### src/rtl/writeback.sv
// Writeback / retirement stage.
// Selects the register-file result, issues CSR writes, raises traps
// (interrupt has priority over exception), redirects on trap or mret and
// parks the pipeline in SLEEP after a retired wfi until an interrupt is
// pending.
// Optional feature: define WRITEBACK_INSTRET_EN to build the
// retired-instruction counter; otherwise instret is tied to zero.
module writeback #(
  parameter int unsigned INSTRET_WIDTH = 64
) (
  input  logic                     clk,
  input  logic                     resetn,
  input  logic [31:0]              pc_in,
  input  logic [31:0]              next_pc_in,
  input  logic [31:0]              alu_data_in,
  input  logic [31:0]              csr_data_in,
  input  logic [31:0]              load_data_in,
  input  logic [1:0]               write_select_in,
  input  logic [4:0]               rd_address_in,
  input  logic [11:0]              csr_address_in,
  input  logic                     csr_write_in,
  input  logic                     mret_in,
  input  logic                     wfi_in,
  input  logic                     valid_in,
  input  logic                     exception_in,
  input  logic [3:0]               ecause_in,
  input  logic [31:0]              mtvec_in,
  input  logic [31:0]              mepc_in,
  input  logic                     interrupt_pending,
  output logic [4:0]               reg_write_address,
  output logic [31:0]              reg_write_data,
  output logic                     csr_write_enable,
  output logic [11:0]              csr_write_address,
  output logic [31:0]              csr_write_data,
  output logic                     trap,
  output logic                     trap_interrupt,
  output logic [3:0]               trap_cause,
  output logic [31:0]              trap_pc,
  output logic                     redirect,
  output logic [31:0]              redirect_address,
  output logic                     wfi_stall,
  output logic                     retire,
  output logic [INSTRET_WIDTH-1:0] instret
);

  typedef enum logic {
    RUN   = 1'b0,
    SLEEP = 1'b1
  } state_t;

  localparam logic [3:0] INT_CAUSE = 4'hB;

  state_t state, state_next;
  logic   take_int, take_exc, commit;

  // Qualify the incoming instruction; nothing is accepted while asleep.
  always_comb begin
    take_int = (state == RUN) && valid_in && interrupt_pending;
    take_exc = (state == RUN) && valid_in && exception_in && !take_int;
    commit   = (state == RUN) && valid_in && !exception_in && !take_int;
  end

  // State register; reset forces RUN so wfi_stall drops immediately.
  always_ff @(posedge clk or negedge resetn) begin
    if (!resetn) begin
      state <= RUN;
    end else begin
      state <= state_next;
    end
  end

  // Next state: sleep after a retired wfi, wake on any pending interrupt.
  always_comb begin
    state_next = state;
    case (state)
      RUN:     if (commit && wfi_in) state_next = SLEEP;
      SLEEP:   if (interrupt_pending) state_next = RUN;
      default: state_next = RUN;
    endcase
  end

  // Output decode, purely combinational from inputs and state.
  always_comb begin
    reg_write_address = commit ? rd_address_in : '0;
    case (write_select_in)
      2'b00:   reg_write_data = alu_data_in;
      2'b01:   reg_write_data = csr_data_in;
      2'b10:   reg_write_data = load_data_in;
      default: reg_write_data = next_pc_in;
    endcase

    csr_write_enable  = commit && csr_write_in;
    csr_write_address = csr_address_in;
    csr_write_data    = alu_data_in;

    trap           = take_int || take_exc;
    trap_interrupt = take_int;
    trap_cause     = take_int ? INT_CAUSE : ecause_in;
    trap_pc        = pc_in;

    redirect         = trap || (commit && mret_in);
    redirect_address = trap ? {mtvec_in[31:2], 2'b00} : mepc_in;

    wfi_stall = (state == SLEEP);
    retire    = commit;
  end

`ifdef WRITEBACK_INSTRET_EN
  // Retired-instruction counter; wraps naturally at all-ones.
  always_ff @(posedge clk or negedge resetn) begin
    if (!resetn) begin
      instret <= '0;
    end else if (commit) begin
      instret <= instret + INSTRET_WIDTH'(1);
    end
  end
`else
  assign instret = '0;
`endif

endmodule
### config.mk
export PLATFORM = asap7
export DESIGN_NAME = writeback
export DESIGN_NICKNAME = d
export VERILOG_FILES = /design/src/rtl/writeback.sv
export SDC_FILE = /design/constraint.sdc
export NUM_CORES = 1
export LEC_CHECK = 0
export ABC_AREA = 1
export BUFFER_PORTS_ARGS = -buffer_cell BUFx4_ASAP7_75t_R
export CORE_AREA = 1 1 15.5 15.7
export CORNER = TC
export DETAILED_ROUTE_END_ITERATION = 8
export DIE_AREA = 0 0 16.5 16.7
export HOLD_SLACK_MARGIN = 15.0
export PLACE_DENSITY_LB_ADDON = 0.15
export SLEW_MARGIN = 30
export SYNTH_ARGS = -nofsm -noshare
export SYNTH_HDL_FRONTEND = slang
export SYNTH_SLANG_ARGS = --single-unit
### constraint.sdc
# times in ps, capacitances in fF
create_clock -name clk -period 270 [get_ports clk]
set_clock_uncertainty 10 [all_clocks]
set_input_delay 67.5 -clock clk [delete_from_list [all_inputs] [get_ports clk]]
set_output_delay 67.5 -clock clk [all_outputs]
set_load 5 [all_outputs]
======== Word-level counts from Yosys, hierarchy flattened ========
Index checks and enable logic that the tools add are counted.
operators by class
  mux-type cells .......................... 7
  bitwise gates (word level) .............. 1
  eq/ne operators ......................... 2
  reduce and logical (&&, ||, !) cells .... 14
operators by type and width
  operator                                                               count
  32-bit case mux with 3 select lines                                    1
  32-bit two-way mux                                                     1
  1-bit logical AND                                                      9
  5-bit two-way mux                                                      1
  4-bit two-way mux                                                      1
  2-bit by 1-bit equality test with 1-bit output, second input constant  1
  2-bit equality test, second input constant                             1
  1-bit zero test                                                        2
  2-bit zero test                                                        1
  1-bit logical OR                                                       2
  1-bit two-way mux                                                      2
  1-bit case mux with 2 select lines                                     1
  1-bit inverter                                                         1
word-level totals
  output and inout port bits .............. 219
  logic and storage cells ................. 25
  register bits ........................... 1

======== Depth between registers and ports, before layout ========
Gate-level depths: netlist (run 1).
  depth after elaboration ................. 8
  depth in mapped cells ................... 6
  depth with buffers taken out ............ 5

======== Worst setup path after synthesis (run 1) ========
No wires, ideal clock.
  path kind ............................... register -> output
  start point ............................. register state, in the netlist wfi_stall
  end point ............................... output port redirect_address[10]
  stages on the path, launching flop included .. 6
  path buffers ............................ 1
  required time ........................... 192.5 ps
  arrival ................................. 201.1 ps
  slack ................................... -8.6 ps
  cells stage by stage .................... DFFASRHQNx1 NAND2x2 NOR2x2 INVx2 BUFx3 OAI21x1
on the way
  longest elaborated chain between the ends .. 7
RTL lines
  element                 RTL line  RTL
  from (decl)             53        state_t state, state_next;
  from (signal assigned)  68        state <= state_next;
  1-bit inverter (*)      58, 59
  1-bit logical AND (*)   58, 59
  1-bit logical AND       58        take_int = (state == RUN) && valid_in && interrupt_pending;
  1-bit zero test         59        take_exc = (state == RUN) && valid_in && exception_in && !take_int;
  1-bit logical AND       59
  1-bit logical OR (*)    96        trap = take_int || take_exc;
  net trap                35        output logic trap,
  32-bit two-way mux (*)  102       redirect_address = trap ? {mtvec_in[31:2], 2'b00} : mepc_in;
  to (decl)               40        output logic [31:0] redirect_address,
The timed path passes the listed nets; every way through them passes the cells marked *.

======== Final worst setup path (run 1) ========
  start point ............................. input port write_select_in[1]
  end point ............................... output port reg_write_data[7]
on the way
  longest elaborated chain between the ends .. 2
RTL lines
  element                                            RTL line  RTL
  from (decl)                                        18        input logic [1:0] write_select_in,
  2-bit equality test, or another cell as far along  85        case (write_select_in)
  32-bit case mux with 3 select lines (*)            85
  to (decl)                                          31        output logic [31:0] reg_write_data,
Mark *: on every way between the ends. The rest lies on a longest branch, timed or not.

==> reports/qor.csv, run 1 <==
stage,metric,value,unit
run_status,status,finished with violations,
run_status,failing checks,negative setup slack,
critical_path,Crit Path Max Fanout,13,
layout,share of cells above drive strength 1,0.5278,
power_and_ir_drop,VDD IR max,1.244,mV
floorplan,Die ar.,275.6,um^2
global_routing,Tot GR Track Use,0.08012,
global_routing,vias in the first global route,5614,
routing,M4 wire len,342,um
routing,DR pass1 iterations,3,
logic_synthesis,Synth Register Bits,1,
global_routing,total grt overflow,0,
sta,Fin. Hold Viols,0,
global_routing,first-pass GRT wire length,2852,um
logic_synthesis,top cell type by total area after synthesis,BUFx2,
logic_synthesis,YS warnings,1,
routing,DRC Markers,0,
layout,fill cell total of the finished layout,1172,
floorplan,Die Span Y,16.70,um
layout,Layout Utilization,0.4622,
cts,CTS Hold Bufs,0,
layout,P&R area growth vs syn,82.66,%
routing,vias,5289,
sta,count of pins over their slew limit,0,
sta,Setup-failing EPs final,73,
routing,post-DR wirelength/cell,1.916,um
critical_path,WP data arrival,215,ps
sta,minimum clock period,292.7,ps
floorplan,Placeable Area,211.0,um^2
layout,max reg flops,1,
layout,post-layout instance area,97.53,um^2
sta,Final WS setup,-22.74,ps
logic_synthesis,syn_area_per_cell,0.08668,um^2
routing,DRT iter0 DRCs,24,
place,dpl hpwl,1637,um
place,Placement Setup Slack,-53.62,ps
critical_path,element type at the critical path start,input port,
critical_path,Required @ worst endpoint,193,ps
critical_path,critical path class,in -> out,
power_and_ir_drop,Cell Pwr Density,5102,mW/mm^2
sta,fin crit share,1.084,
floorplan,Initial Util,0.2530,
logic_synthesis,Post-Synthesis Cell Area,53.39,um^2
min_path,HP Class,in -> async,
power_and_ir_drop,Tot Pwr,497.6,uW
floorplan,floorplan row count,54,
routing,DR vias/cell,5.348,
routing,Routed WL,1895,um
routing,M2 WL,563,um
place,I/O Buffers,319,
job,Max Cap Viol,0,
sta,measured slew at the worst slew-check pin,44.80,ps
place,GPL Wtd Cong,0.5572,
layout,"most common cell after layout, fill and taps aside",BUFx4,
power_and_ir_drop,Pleak,91.35,nW
layout,nets,1138,
floorplan,Die Width,16.50,um
critical_path,r2r startpoint,wfi_stall,
logic_synthesis,sequential fraction of the synthesis area,0.007100,
layout,most frequent cells in the layout,"BUFx4, INVx1, BUFx6f",
logic_synthesis,Mapped Cells,616,
floorplan,IO Count,474,
cts,Clock Latency Late Sink,0.1,ps
routing,Detail Route Antenna Nets,0,
cts,"Clk pin slew, worst setup/hold paths",0.4,ps
logic_synthesis,post-synth top area share,0.2075,
critical_path,length in cells of the worst reg-to-reg path,6,
layout,antenna cells,0,
critical_path,Worst setup EP type,primary output,
logic_synthesis,Netlist cell types,19,
sta,RSZ-0062 raised after global routing,true,
sta,FMAX,3416,MHz
sta,WHS,54.14,ps
sta,max_slew headroom,0.8600,
global_routing,largest net degree at the start of global routing,20,
routing,routed wl M3,721,um
place,placed inst area,85.05,um^2
critical_path,worst r2r dst,wfi_stall,
routing,highest metal used,M6,
critical_path,worst reg2reg setup slack,79,ps
logic_synthesis,largest cells by area after synthesis,"BUFx2, NOR3x1, NOR2x1",
-- worst max-delay path: stages --
cell	delay, ps
BUFx12f	14
BUFx12f	22
BUFx12f	23
AND3x1	27
NOR2x1	18
NAND2x2	16
BUFx6f	20
-- synthesized netlist by cell type --
library cell,count
BUFx2,152
TIEHIx1,1
NOR2x1,97
NOR3x1,64
AND2x2,2
INVx2,2
OAI21x1,61
NAND2x1,34
AND3x1,38
BUFx4f,3
NAND2x2,2
OA21x2,1
DFFASRHQNx1,1
NOR2x2,2
BUFx3,11
INVx1,131
BUFx6f,9
TIELOx1,1
AO21x1,4
-- worst max path at each step --
stage	from	endpoint	slack, ps	cells after the start
after global placement	write_select_in[1]	reg_write_data[1]	-53	8
after floorplan	write_select_in[0]	reg_write_data[10]	0.003	6
after global routing	write_select_in[1]	reg_write_data[0]	-28	8
after CTS	write_select_in[1]	reg_write_data[26]	-22	8
final	write_select_in[1]	reg_write_data[7]	-23	7
after detailed placement	write_select_in[1]	reg_write_data[3]	-54	8
-- logic make-up after synthesis --
| group | Yosys count | synth area share |
|---|---|---|
| compound gates | 66 | 0.1417 |
| simple gates | 239 | 0.4833 |
| other cells | 2 | 0.001638 |
| flops | 1 | 0.007100 |
| buf+inv | 308 | 0.3662 |
-- report_power, final --
group / total [mW] / internal (mW) / leakage (nW) / switching, mW
Clock: 0 / 0 / 0 / 0
Combinational: 0.494 / 0.241 / 91.2 / 0.253
Sequential: 0.00341 / 0.00313 / 0.150 / 0.000273
-- per-layer routing --
layer  vias up  GRT usage
M1        2163          -
M4         286    0.06099
M7           -          0
M5          24    0.05871
M2        2366     0.1492
M3         450     0.1318
M6           0   0.002334
-- final cells by class --
type,instances,area (um^2),area share
Tap cell,108,3.149,0.03229
Timing Repair Buffer,377,46.32,0.4750
Inverter,133,6.036,0.06189
Multi-Input combinational cell,305,38.80,0.3978
Tie cell,65,2.843,0.02915
Sequential cell,1,0.3791,0.003887
-- metrics by stage --
| stage | instances | setup TNS [ps] |
|---|---|---|
| 6_report | 989 | -999.4 |
| 5_1_grt | 989 | -1464 |
| 4_1_cts | 984 | -948.9 |
| 3_5_place_dp | 969 | -2788 |
| 3_3_place_gp | 969 | -2805 |
| 2_1_floorplan | 679 | 0 |
-- repair_timing --
item,in CTS,in global routing
endpoints found under the setup margin,77,75
cloned,10,1
gates resized for setup,217,45
setup buffers,6,4
pin swaps,30,24
Power figures use the tool's default switching activity.
==> run 2, diff against run 1 <==
--- a/config.mk
+++ b/config.mk
@@ -11,8 +11,9 @@
 export CORNER = TC
 export DETAILED_ROUTE_END_ITERATION = 8
 export DIE_AREA = 0 0 16.5 16.7
-export HOLD_SLACK_MARGIN = 15.0
+export HOLD_SLACK_MARGIN = 8.0
 export PLACE_DENSITY_LB_ADDON = 0.15
+export SKIP_LAST_GASP = 1
 export SLEW_MARGIN = 30
 export SYNTH_ARGS = -nofsm -noshare
 export SYNTH_HDL_FRONTEND = slang
==> run 2 against run 1 <==
Effect of this change: the run still ends with negative setup slack unresolved; sequential share of layout area about the same; largest cell class unchanged; via count decreased by 0.34%; routed wire length decreased by 0.37%; flip-flop and latch count unchanged; cell count unchanged.
==> reports/qor.csv, run 2 (synthesis results as in run 1) <==
stage,metric,value,unit,change
place,Placement Setup Slack,-53.62,ps,unchanged
power_and_ir_drop,Comb pwr share,0.993,,about the same
sta,count of pins over their slew limit,0,,unchanged
global_routing,total grt overflow,0,,unchanged
cts,CTS Hold Bufs,0,,unchanged
power_and_ir_drop,Sequential Power Share,0.007,,about the same
power_and_ir_drop,clock share of power,0,,about the same
global_routing,Tot GR Track Use,0.08007,,was 0.08012
power_and_ir_drop,switching power share of the total,0.5103,,was 0.5088
floorplan,Initial Util,0.2530,,unchanged
place,I/O Buffers,319,,unchanged
critical_path,element type at the critical path start,input port,,unchanged
power_and_ir_drop,Cell Pwr Density,5100,mW/mm^2,was 5102 mW/mm^2
floorplan,Placeable Area,211.0,um^2,unchanged
critical_path,critical path class,in -> out,,unchanged
place,GPL Wtd Cong,0.5572,,unchanged
sta,minimum clock period,294.3,ps,was 292.7 ps
routing,DR pass1 iterations,3,,unchanged
critical_path,CP max stage cell,AND3x1,,unchanged
power_and_ir_drop,switching power total,252.7,uW,was 253.2 uW
critical_path,Critical Path Max Stage Delay,27,ps,about the same
layout,P&R area growth vs syn,81.87,%,was 82.66%
critical_path,Required @ worst endpoint,193,ps,about the same
layout,max reg flops,1,,unchanged
power_and_ir_drop,Pleak,90.07,nW,was 91.35 nW
sta,Setup-failing EPs final,74,,was 73
sta,fin crit share,1.090,,was 1.084
routing,post-DR wirelength/cell,1.909,um,was 1.916 um
routing,Routed WL,1888,um,was 1895 um
run_status,status,finished with violations,,unchanged
critical_path,critical path cell sequence,"BUFx12f, BUFx12f, BUFx12f, AND3x1, NOR2x1, NAND2x2, BUFx4f",,"was BUFx12f, BUFx12f, BUFx12f, AND3x1, NOR2x1, NAND2x2, BUFx6f"
critical_path,Crit Path Max Fanout,13,,unchanged
layout,"most common cell after layout, fill and taps aside",BUFx4,,unchanged
run_status,failing checks,negative setup slack,,unchanged
sta,Final WS setup,-24.27,ps,was -22.74 ps
routing,DR vias/cell,5.330,,was 5.348
power_and_ir_drop,internal power,242.5,uW,was 244.3 uW
critical_path,Worst setup EP type,primary output,,unchanged
floorplan,Die ar.,275.6,um^2,unchanged
global_routing,largest net degree at the start of global routing,20,,unchanged
floorplan,Die Span Y,16.70,um,unchanged
critical_path,WP data arrival,217,ps,was 215 ps
critical_path,worst reg2reg setup slack,79,ps,about the same
sta,max_slew headroom,0.8600,,about the same
cts,Clock Latency Late Sink,0.1,ps,about the same
sta,TNS Setup,-1032,ps,was -999.4 ps
sta,measured slew at the worst slew-check pin,44.81,ps,was 44.80 ps
sta,FMAX,3398,MHz,was 3416 MHz
routing,vias,5271,,was 5289
global_routing,vias in the first global route,5605,,was 5614
routing,DRC Markers,0,,unchanged
job,Max Cap Viol,0,,unchanged
critical_path,worst r2r dst,wfi_stall,,unchanged
place,dpl hpwl,1637,um,unchanged
critical_path,most frequent CP cell,BUFx12f,,unchanged
layout,nets,1138,,unchanged
layout,most frequent cells in the layout,"BUFx4, INVx1, BUFx6f",,unchanged
layout,fill cell total of the finished layout,1171,,was 1172
layout,antenna cells,0,,unchanged
sta,Fin. Hold Viols,0,,unchanged
critical_path,Crit. Startpoint,write_select_in[1],,unchanged
floorplan,Die Width,16.50,um,unchanged
power_and_ir_drop,VDD IR max,1.217,mV,was 1.244 mV
routing,Detail Route Antenna Nets,0,,unchanged
critical_path,r2r startpoint,wfi_stall,,unchanged
sta,WHS,54.14,ps,about the same
floorplan,floorplan row count,54,,unchanged
layout,share of cells above drive strength 1,0.5278,,unchanged
routing,DRT iter0 DRCs,30,,was 24
critical_path,length in cells of the worst reg-to-reg path,6,,unchanged
global_routing,first-pass GRT wire length,2850,um,was 2852 um
cts,"Clk pin slew, worst setup/hold paths",0.4,ps,about the same
sta,RSZ-0062 raised after global routing,true,,unchanged
critical_path,worst setup path endpoint,reg_write_data[7],,unchanged
floorplan,IO Count,474,,unchanged
min_path,HP Class,in -> async,,unchanged
==> run 2: changes by cell type in the layout (fill, tap and decap cells not counted) <==
| cell | previous run | this run |
|---|---|---|
| BUFx4 | 238 | 245 |
| BUFx6f | 95 | 84 |
| BUFx4f | 7 | 11 |
==> run 2: power by group through the flow <==
stage / logic (mW) / registers, mW / clock network, mW
finish: 0.492 / 0.00340 / 0
global route: 0.510 / 0.00343 / 0
CTS: 0.486 / 0.00341 / 0
detailed placement: 0.424 / 0.00341 / 0
global placement: 0.425 / 0.00341 / 0
floorplan: 0.301 / 0.00340 / 0
==> run 2: worst min-delay path by stage <==
stage	slack, ps	cells past startpoint	endpoint	start
6_report	54	1	wfi_stall	resetn
5_1_grt	54	1	wfi_stall	resetn
4_1_cts	54	1	wfi_stall	resetn
3_5_place_dp	54	1	wfi_stall	resetn
3_3_place_gp	54	1	wfi_stall	resetn
2_1_floorplan	36	0	wfi_stall	resetn
==> run 2: critical path: cells and delay by family <==
family                 cells  cell delay, ps
and+or+nand+nor            3              60
buffers and inverters      4              82
==> run 2: area by class of cell <==
cell class	instances	area [um^2]	area share
Timing Repair Buffer	377	45.90	0.4727
Tap cell	108	3.149	0.03243
Tie cell	65	2.843	0.02928
Inverter	133	6.036	0.06216
Multi-Input combinational cell	305	38.80	0.3995
Sequential cell	1	0.3791	0.003904
==> run 2: through the flow <==
| step | cell area [um^2] | utilization | std cells | power, mW |
|---|---|---|---|---|
| global route | 97.10 | 0.4602 | 989 | 0.5135 |
| detailed placement | 85.05 | 0.4031 | 969 | 0.4272 |
| floorplan | 58.48 | - | 679 | 0.3042 |
| CTS | 95.05 | 0.4505 | 984 | 0.4890 |
| finish | 97.10 | 0.4602 | 989 | 0.4953 |
| global placement | 85.05 | 0.4031 | 969 | 0.4282 |
==> run 2: routing by layer <==
| metal | up-vias | GRT usage | routed length, um | share of wire |
|---|---|---|---|---|
| M1 | 2163 | - | - | - |
| M2 | 2342 | 0.1492 | 562 | 0.30 |
| M3 | 456 | 0.1316 | 714 | 0.38 |
| M4 | 286 | 0.06099 | 343 | 0.18 |
| M5 | 24 | 0.05871 | 264 | 0.14 |
| M6 | 0 | 0.002334 | 3 | 0.0016 |
| M7 | - | 0 | 0 | 0 |
==> run 2: repair_timing <==
item	in CTS	in global routing
gates resized for setup	214	30
cloned	10	1
pin swaps	29	22
hold endpoints to repair	0	0
setup buffers	6	4
endpoints found under the setup margin	77	75
